**config.mk**
```make
export PLATFORM = asap7
export DESIGN_NAME = fifo_rd_packer_flat
export DESIGN_NICKNAME = d
export VERILOG_FILES = /design/src/rtl/fifo_pkg.sv /design/src/rtl/fifo_rd_packer_if.sv /design/src/rtl/fifo_rd_idle_timer.sv /design/src/rtl/fifo_rd_packer.sv /design/src/flat_wrapper.sv
export SDC_FILE = /design/constraint.sdc
export NUM_CORES = 1
export LEC_CHECK = 0
export ABC_AREA = 1
export BUFFER_PORTS_ARGS = -buffer_cell BUFx2_ASAP7_75t_R
export CORE_ASPECT_RATIO = 1.1
export CORE_UTILIZATION = 45
export CORNER = BC
export CTS_CLUSTER_SIZE = 20
export DETAILED_ROUTE_END_ITERATION = 10
export GPL_TIMING_DRIVEN = 1
export PLACE_DENSITY = 0.78
export SLEW_MARGIN = 20
export SYNTH_ARGS = -nofsm -noshare
export SYNTH_HDL_FRONTEND = slang
export SYNTH_SLANG_ARGS = --single-unit
export TNS_END_PERCENT = 100
```
**constraint.sdc**
```tcl
# times in ps, capacitances in fF
create_clock -name i_rd_clk -period 220 [get_ports i_rd_clk]
set_clock_uncertainty 20 [all_clocks]
set_input_delay 55 -clock i_rd_clk [delete_from_list [all_inputs] [get_ports i_rd_clk]]
set_output_delay 55 -clock i_rd_clk [all_outputs]
set_load 5 [all_outputs]
```
**src/rtl/fifo_pkg.sv**
```systemverilog
// Shared FIFO package: default entry width, packer accumulator states and a
// width helper for counter sizing.
package fifo_pkg;

  // Entry width shared between the FIFO and its read-side consumers.
  localparam int unsigned DATASIZE_DEF = 8;

  // Accumulator occupancy, derived from the lane counter.
  typedef enum logic [1:0] {
    ACC_EMPTY   = 2'd0,
    ACC_PARTIAL = 2'd1,
    ACC_FULL    = 2'd2
  } acc_state_e;

  // Ceiling log2. Never returns 0, so a width built from it is always legal.
  function automatic int unsigned clog2(input int unsigned value);
    int unsigned width;
    width = 1;
    while ((64'(1) << width) < 64'(value)) width++;
    return width;
  endfunction

endpackage

```
**src/rtl/fifo_rd_packer_if.sv**
```systemverilog
// Packer bus: FIFO read side (i_empty, i_rd_data, o_rd_en) and the packed
// output stream (o_word, o_byte_en, o_valid, i_ready).
// master: the packer; slave: FIFO/downstream side.
interface fifo_rd_packer_if #(
  parameter int unsigned DATASIZE = fifo_pkg::DATASIZE_DEF,
  parameter int unsigned PACK     = 4
);

  logic                     i_empty;
  logic [DATASIZE-1:0]      i_rd_data;
  logic                     o_rd_en;
  logic [DATASIZE*PACK-1:0] o_word;
  logic [PACK-1:0]          o_byte_en;
  logic                     o_valid;
  logic                     i_ready;

  modport master (
    input  i_empty, i_rd_data, i_ready,
    output o_rd_en, o_word, o_byte_en, o_valid
  );

  modport slave (
    output i_empty, i_rd_data, i_ready,
    input  o_rd_en, o_word, o_byte_en, o_valid
  );

endinterface

```
**src/rtl/fifo_rd_idle_timer.sv**
```systemverilog
// Saturating idle counter for the packer flush timeout.
// Ports: clk, rst_n (sync, active-low), clr (zero the count), en (count
// enable), expired_c (count has reached TIMEOUT).
module fifo_rd_idle_timer #(
  parameter int unsigned TIMEOUT = 15,
  parameter int unsigned TOW     = 4
) (
  input  logic clk,
  input  logic rst_n,
  input  logic clr,
  input  logic en,
  output logic expired_c
);

  logic [TOW-1:0] idle_q;

  assign expired_c = (idle_q == TOW'(TIMEOUT));

  // Count up while enabled, holding at TIMEOUT.
  always_ff @(posedge clk) begin
    if (!rst_n) begin
      idle_q <= '0;
    end else if (clr) begin
      idle_q <= '0;
    end else if (en && !expired_c) begin
      idle_q <= idle_q + TOW'(1);
    end
  end

endmodule

```
**src/rtl/fifo_rd_packer.sv**
```systemverilog
// Read-side FIFO consumer: pops entries while the FIFO is not empty, packs
// PACK entries little-endian into one word and presents it on a registered
// valid/ready stream. A partial word is flushed with a lane mask after
// TIMEOUT idle clocks (TIMEOUT=0 disables flushing).
// Ports: i_rd_clk, i_rd_rst_n (sync, active-low), bus (master modport):
//   i_empty/i_rd_data/o_rd_en to the FIFO, o_word/o_byte_en/o_valid/i_ready
//   to the consumer. o_rd_en is combinational; all other outputs registered.
module fifo_rd_packer
  import fifo_pkg::*;
#(
  parameter int unsigned DATASIZE = DATASIZE_DEF,
  parameter int unsigned PACK     = 4,
  parameter int unsigned TIMEOUT  = 15,
  parameter int unsigned CNTW     = clog2(PACK + 1),
  parameter int unsigned TOW      = clog2(TIMEOUT + 1)
) (
  input logic            i_rd_clk,
  input logic            i_rd_rst_n,
  fifo_rd_packer_if.master bus
);

  localparam int unsigned WORDW    = DATASIZE * PACK;
  localparam bit          FLUSH_EN = (TIMEOUT != 0);

  logic [CNTW-1:0]  cnt_q, cnt_d;
  logic [WORDW-1:0] acc_q, acc_d;
  logic [WORDW-1:0] word_q, word_d;
  logic [PACK-1:0]  be_q, be_d;
  logic             valid_q, valid_d;

  acc_state_e       acc_state;
  logic [WORDW-1:0] acc_wr;
  logic             rd_en_c;
  logic             out_free;
  logic             load_full;
  logic             flush;
  logic             idle_clr;
  logic             idle_expired_c;

  // State register: lane counter, accumulator and output word.
  always_ff @(posedge i_rd_clk) begin
    if (!i_rd_rst_n) begin
      cnt_q   <= '0;
      acc_q   <= '0;
      word_q  <= '0;
      be_q    <= '0;
      valid_q <= 1'b0;
    end else begin
      cnt_q   <= cnt_d;
      acc_q   <= acc_d;
      word_q  <= word_d;
      be_q    <= be_d;
      valid_q <= valid_d;
    end
  end

  // Next-state: pop decision, lane write, transfer and flush.
  always_comb begin
    acc_state = ACC_PARTIAL;
    rd_en_c   = 1'b0;
    out_free  = 1'b0;
    load_full = 1'b0;
    flush     = 1'b0;
    idle_clr  = 1'b0;
    acc_wr    = acc_q;
    cnt_d     = cnt_q;
    acc_d     = acc_q;
    word_d    = word_q;
    be_d      = be_q;
    valid_d   = valid_q;

    if (cnt_q == '0) begin
      acc_state = ACC_EMPTY;
    end else if (cnt_q == CNTW'(PACK)) begin
      acc_state = ACC_FULL;
    end

    rd_en_c  = i_rd_rst_n & ~bus.i_empty & (acc_state != ACC_FULL);
    out_free = ~valid_q | bus.i_ready;

    // Lane decode: the popped entry lands in lane cnt.
    for (int unsigned k = 0; k < PACK; k++) begin
      if (rd_en_c && (cnt_q == CNTW'(k))) begin
        acc_wr[k*DATASIZE +: DATASIZE] = bus.i_rd_data;
      end
    end

    // Complete word: either the completing pop this edge or a stalled full one.
    load_full = out_free &
                ((rd_en_c & (cnt_q == CNTW'(PACK - 1))) | (acc_state == ACC_FULL));
    // A pop in the expiring cycle takes priority over the flush.
    flush     = FLUSH_EN & idle_expired_c & (acc_state == ACC_PARTIAL) &
                ~rd_en_c & out_free;

    acc_d = acc_wr;
    cnt_d = cnt_q + CNTW'(rd_en_c);

    if (out_free) begin
      valid_d = 1'b0;
    end

    if (load_full) begin
      word_d  = acc_wr;
      be_d    = '1;
      valid_d = 1'b1;
      cnt_d   = '0;
      acc_d   = '0;
    end else if (flush) begin
      // Unfilled lanes are already zero since the accumulator clears on unload.
      word_d  = acc_q;
      for (int unsigned k = 0; k < PACK; k++) begin
        be_d[k] = (CNTW'(k) < cnt_q);
      end
      valid_d = 1'b1;
      cnt_d   = '0;
      acc_d   = '0;
    end

    idle_clr = rd_en_c | load_full | flush | (acc_state == ACC_EMPTY);
  end

  fifo_rd_idle_timer #(
    .TIMEOUT (TIMEOUT),
    .TOW     (TOW)
  ) u_idle_timer (
    .clk       (i_rd_clk),
    .rst_n     (i_rd_rst_n),
    .clr       (idle_clr),
    .en        (FLUSH_EN),
    .expired_c (idle_expired_c)
  );

  assign bus.o_rd_en   = rd_en_c;
  assign bus.o_word    = word_q;
  assign bus.o_byte_en = be_q;
  assign bus.o_valid   = valid_q;

endmodule

```
**src/flat_wrapper.sv**
```systemverilog
// flat-port wrapper written by rule: the top's interface ports become plain ports
module fifo_rd_packer_flat import fifo_pkg::*;
#(
  parameter int unsigned DATASIZE = DATASIZE_DEF,
  parameter int unsigned PACK     = 4,
  parameter int unsigned TIMEOUT  = 15,
  parameter int unsigned CNTW     = clog2(PACK + 1),
  parameter int unsigned TOW      = clog2(TIMEOUT + 1)
)
  (i_rd_clk, i_rd_rst_n, bus_i_empty, bus_i_rd_data, bus_i_ready, bus_o_rd_en, bus_o_word, bus_o_byte_en, bus_o_valid);
  fifo_rd_packer_if #(.DATASIZE(DATASIZE), .PACK(PACK)) bus_i ();
  input logic i_rd_clk;
  input logic i_rd_rst_n;
  input wire logic [$bits(bus_i.i_empty)-1:0] bus_i_empty;
  input wire logic [$bits(bus_i.i_rd_data)-1:0] bus_i_rd_data;
  input wire logic [$bits(bus_i.i_ready)-1:0] bus_i_ready;
  output wire logic [$bits(bus_i.o_rd_en)-1:0] bus_o_rd_en;
  output wire logic [$bits(bus_i.o_word)-1:0] bus_o_word;
  output wire logic [$bits(bus_i.o_byte_en)-1:0] bus_o_byte_en;
  output wire logic [$bits(bus_i.o_valid)-1:0] bus_o_valid;
  assign bus_i.i_empty = bus_i_empty;
  assign bus_i.i_rd_data = bus_i_rd_data;
  assign bus_i.i_ready = bus_i_ready;
  assign bus_o_rd_en = bus_i.o_rd_en;
  assign bus_o_word = bus_i.o_word;
  assign bus_o_byte_en = bus_i.o_byte_en;
  assign bus_o_valid = bus_i.o_valid;
  fifo_rd_packer #(.DATASIZE(DATASIZE), .PACK(PACK), .TIMEOUT(TIMEOUT), .CNTW(CNTW), .TOW(TOW)) u_core (.i_rd_clk(i_rd_clk), .i_rd_rst_n(i_rd_rst_n), .bus(bus_i));
endmodule
```
==> impl_metrics.csv <==
group,metric,value,unit
run_status,status,"complete, but fails checks",
run_status,violations_in_the_final_reports,"setup timing",
pwr,leakage,47.6,nW
global_route,grtUsageTotal,0.0714,
synth,synth_cell_type_count,27,
global_route,maximum_number_of_pins_on_one_net_before_global_route_repair,24,
run,timing.max_cap.violations,0,
routing,drt_first_pass_iters,3,
pwr,ir_drop,8870,uV
timing,relSlewSlack,0.699,
routing,vias,3697,
floorplanning,core_region_area,125,um^2
global_route,globalRouteOverflowTotal,0,
synth,synth_area_per_cell,0.127,um^2
timing,final_critical_path_setup_slack,-9.22,ps
timing,fmaxAchievable,4360,MHz
routing,first_iter_violations,87,
hold_path,hold_path_depth,3,
synth,synth.yosys.seq_area_share,0.385,
clock_tree,insertion_delay,47,ps
timing,timing_worst_slew_pin_value,96.4,ps
floorplanning,core.rowCount,43,
place,dpl-instance-area,64.4,um^2
routing,post_drt_wl_per_cell,1.63,um
place,io_buffers,49,
clock_tree,cts-htree-levels,3,
hold_path,hold_path_class,"in -> reg",
global_route,wire_length_of_the_first_global_routing_pass,1.65,mm
timing,finalSetupViolCount,1,
worst_setup_path,cpPeakStageDelay,46,ps
clock_tree,max-clock-path-buffers,2,
layout,n_fill_cell,628,
clock_tree,cts.hold.buffers_added,0,
synth,syn_nets,464,
floorplanning,io_pins,50,
clock_tree,clock-sinks,76,
routing,postRouteAntennaNets,0,
worst_setup_path,worstSetupStartpointType,"flop",
layout,final_net_count,542,
layout,post_route_cells_drive_above_1_share,0.348,
pwr,finalPower,1.06,mW
routing,wirelength,1.01,mm
worst_setup_path,crit_path_end_kind,"primary output",
floorplanning,floorplan.initialDensity,0.461,
timing,rsz0062_at_grt,"yes",
worst_setup_path,worst_ep_arrival_time,154,ps
clock_tree,cts_inserted_buffers,9,
routing,avgViaCountPerCell,5.95,
global_route,grt_pass1_vias,3546,
worst_setup_path,crit_required,145,ps
timing,finalHoldViolCount,0,
worst_setup_path,crit_fanout,2,
pwr,power-per-cell-area,15500,nW/um^2
place,place.gp.congestion,0.544,
routing,wire_length_on_m2,380,um
synth,total_of_warnings_raised_by_yosys,1,
floorplanning,die_h,13.9,um
layout,num_antenna_cells,0,
worst_setup_path,worstSetupPathType,"reg -> out",
layout,postLayoutCoreUtil,0.550,
worst_setup_path,crit_path_cell_trace,"NAND2x2 > OR2x6 > AND2x4 > BUFx6f",
floorplanning,die_area,177,um^2
place,dp_hpwl,731,um
timing,finalWorstPathRequiredPeriod,229,ps
synth,syn-cell-area,57.5,um^2
clock_tree,clk_pin_slew_worst_paths,19,ps
worst_setup_path,reg2regPathDepth,9,
routing,route.m3.wl,518,um
floorplanning,die_width,12.8,um
worst_setup_path,cp_slowest_cell,"DFFHQNx1_ASAP7_75t_R",
clock_tree,cts_root_buffer,"BUFx4_ASAP7_75t_R",
layout,synthesis_to_layout_area_growth,19.4,%
routing,drt_drc_violations_left,0,
routing,routed-wl-m4,79,um
synth,gate_count_post_synth,452,
timing,period_share,1.04,
layout,finish.instance_area,68.7,um^2
synth,synth_seq_cells,76,
routing,route.top_layer_used,"M5",
timing,drv_slew,0,
clock_tree,cts_tree,"done",
-- kinds of logic after synthesis --
kind of cell              Yosys count  synth area share
and+or+nand+nor                   170             0.324
DFF                                76             0.385
xor gates and xnor gates            1           0.00279
buffers and inverters             115             0.118
AOI/OAI and AO/OA                  90             0.171
-- area by class of cell --
type                    instances  area [um^2]  share of cell area
clock inverters                 3        0.277             0.00403
well taps                      86         2.51              0.0365
inverters                      86         3.81              0.0554
clock buffers                  13         1.90              0.0276
repair buffers                 96         8.62               0.125
multi-input cells             261         29.4               0.428
flip-flops and latches         76         22.2               0.323
-- registers in the layout (all words and copies together) (netlist names) --
register,count
u_core.cnt_q,3
u_core.u_idle_timer.idle_q,4
u_core.bus.o_word,32
u_core.bus.o_valid,1
u_core.bus.o_byte_en,4
u_core.acc_q,32
-- layout by cell type, fill, tap and decap left out, types with 23 or more instances in the layout --
master	n
INVx1_ASAP7_75t_R	83
DFFHQNx1_ASAP7_75t_R	74
BUFx2_ASAP7_75t_R	49
OAI21x1_ASAP7_75t_R	35
BUFx3_ASAP7_75t_R	35
AND3x1_ASAP7_75t_R	33
NOR2x1_ASAP7_75t_R	30
AO21x1_ASAP7_75t_R	28
NOR2x2_ASAP7_75t_R	26
AOI21x1_ASAP7_75t_R	23
-- critical path: cells and delay by family, from the launching register on --
family | cells | cell delay [ps]
and+or+nand+nor | 3 | 47
buffers and inverters | 1 | 13
DFF | 1 | 46
-- per-layer routing --
layer  track usage  up-vias
M2           0.152     1951
M7               0        -
M4          0.0291       40
M5          0.0243        0
M3           0.144      158
M6               0        0
M1               -     1548
-- per-stage QoR --
step           cells  worst slack (ps)  hold WS [ps]  TNS (ps)
6_report         621             -9.22          13.9     -9.22
5_1_grt          621             -15.5          10.7     -51.4
4_1_cts          611             -11.2          12.8     -11.2
3_5_place_dp     591             -11.0          14.6      -303
3_3_place_gp     591             -6.61          14.4      -141
2_1_floorplan    452             -25.3          13.3     -1575
-- synthesized netlist by cell type --
cell type             number  share of area
OR2x2_ASAP7_75t_R          2         0.0030
NAND2x1_ASAP7_75t_R       24          0.037
NAND2x2_ASAP7_75t_R        3         0.0076
AND3x1_ASAP7_75t_R        33          0.050
BUFx3_ASAP7_75t_R          2         0.0030
AND4x1_ASAP7_75t_R         1         0.0018
BUFx2_ASAP7_75t_R         15          0.019
AOI21x1_ASAP7_75t_R       23          0.047
OA21x2_ASAP7_75t_R         1         0.0018
NOR3x2_ASAP7_75t_R         1         0.0051
INVx2_ASAP7_75t_R          1         0.0010
NAND3x2_ASAP7_75t_R        1         0.0051
BUFx5_ASAP7_75t_R          1         0.0020
INVx1_ASAP7_75t_R         85          0.065
AOI211x1_ASAP7_75t_R       2         0.0061
NOR2x1_ASAP7_75t_R        31          0.047
NOR2x2_ASAP7_75t_R        25          0.063
AND2x2_ASAP7_75t_R        25          0.038
OAI22x1_ASAP7_75t_R        1         0.0025
NAND3x1_ASAP7_75t_R        9          0.025
AO21x1_ASAP7_75t_R        28          0.043
BUFx6f_ASAP7_75t_R        11          0.028
OAI21x1_ASAP7_75t_R       35          0.071
AND2x4_ASAP7_75t_R         4          0.010
XOR2x2_ASAP7_75t_R         1         0.0028
NOR3x1_ASAP7_75t_R        11          0.031
DFFHQNx1_ASAP7_75t_R      76           0.39
-- report_power, final --
part | internal (mW) | switching [mW]
clock | 0.234 | 0.194
sequential | 0.528 | 0.00322
combinational | 0.0408 | 0.0641
total | 0.803 | 0.261
-- worst paths after layout --
kind | from | end | slack (ps)
setup / recovery | u_core.cnt_q[0] | bus_o_rd_en | -9
hold / removal | bus_i_rd_data[0] | u_core.acc_q[16] | 14
setup reg to reg | u_core.cnt_q[1] | u_core.bus.o_word[9] | 2
hold reg to reg | u_core.bus.o_byte_en[1] | u_core.bus.o_byte_en[1] | 15
-- what timing repair did --
| item | CTS | global route |
|---|---|---|
| endpoints found under the setup margin | 1 | 12 |
| gates resized for setup | 6 | 14 |
| setup buffers | 4 | 8 |
| pin swaps | 1 | 11 |
| gates cloned | 0 | 3 |
| hold endpoints to repair | 0 | 0 |
(Power assumes the default switching activity.)
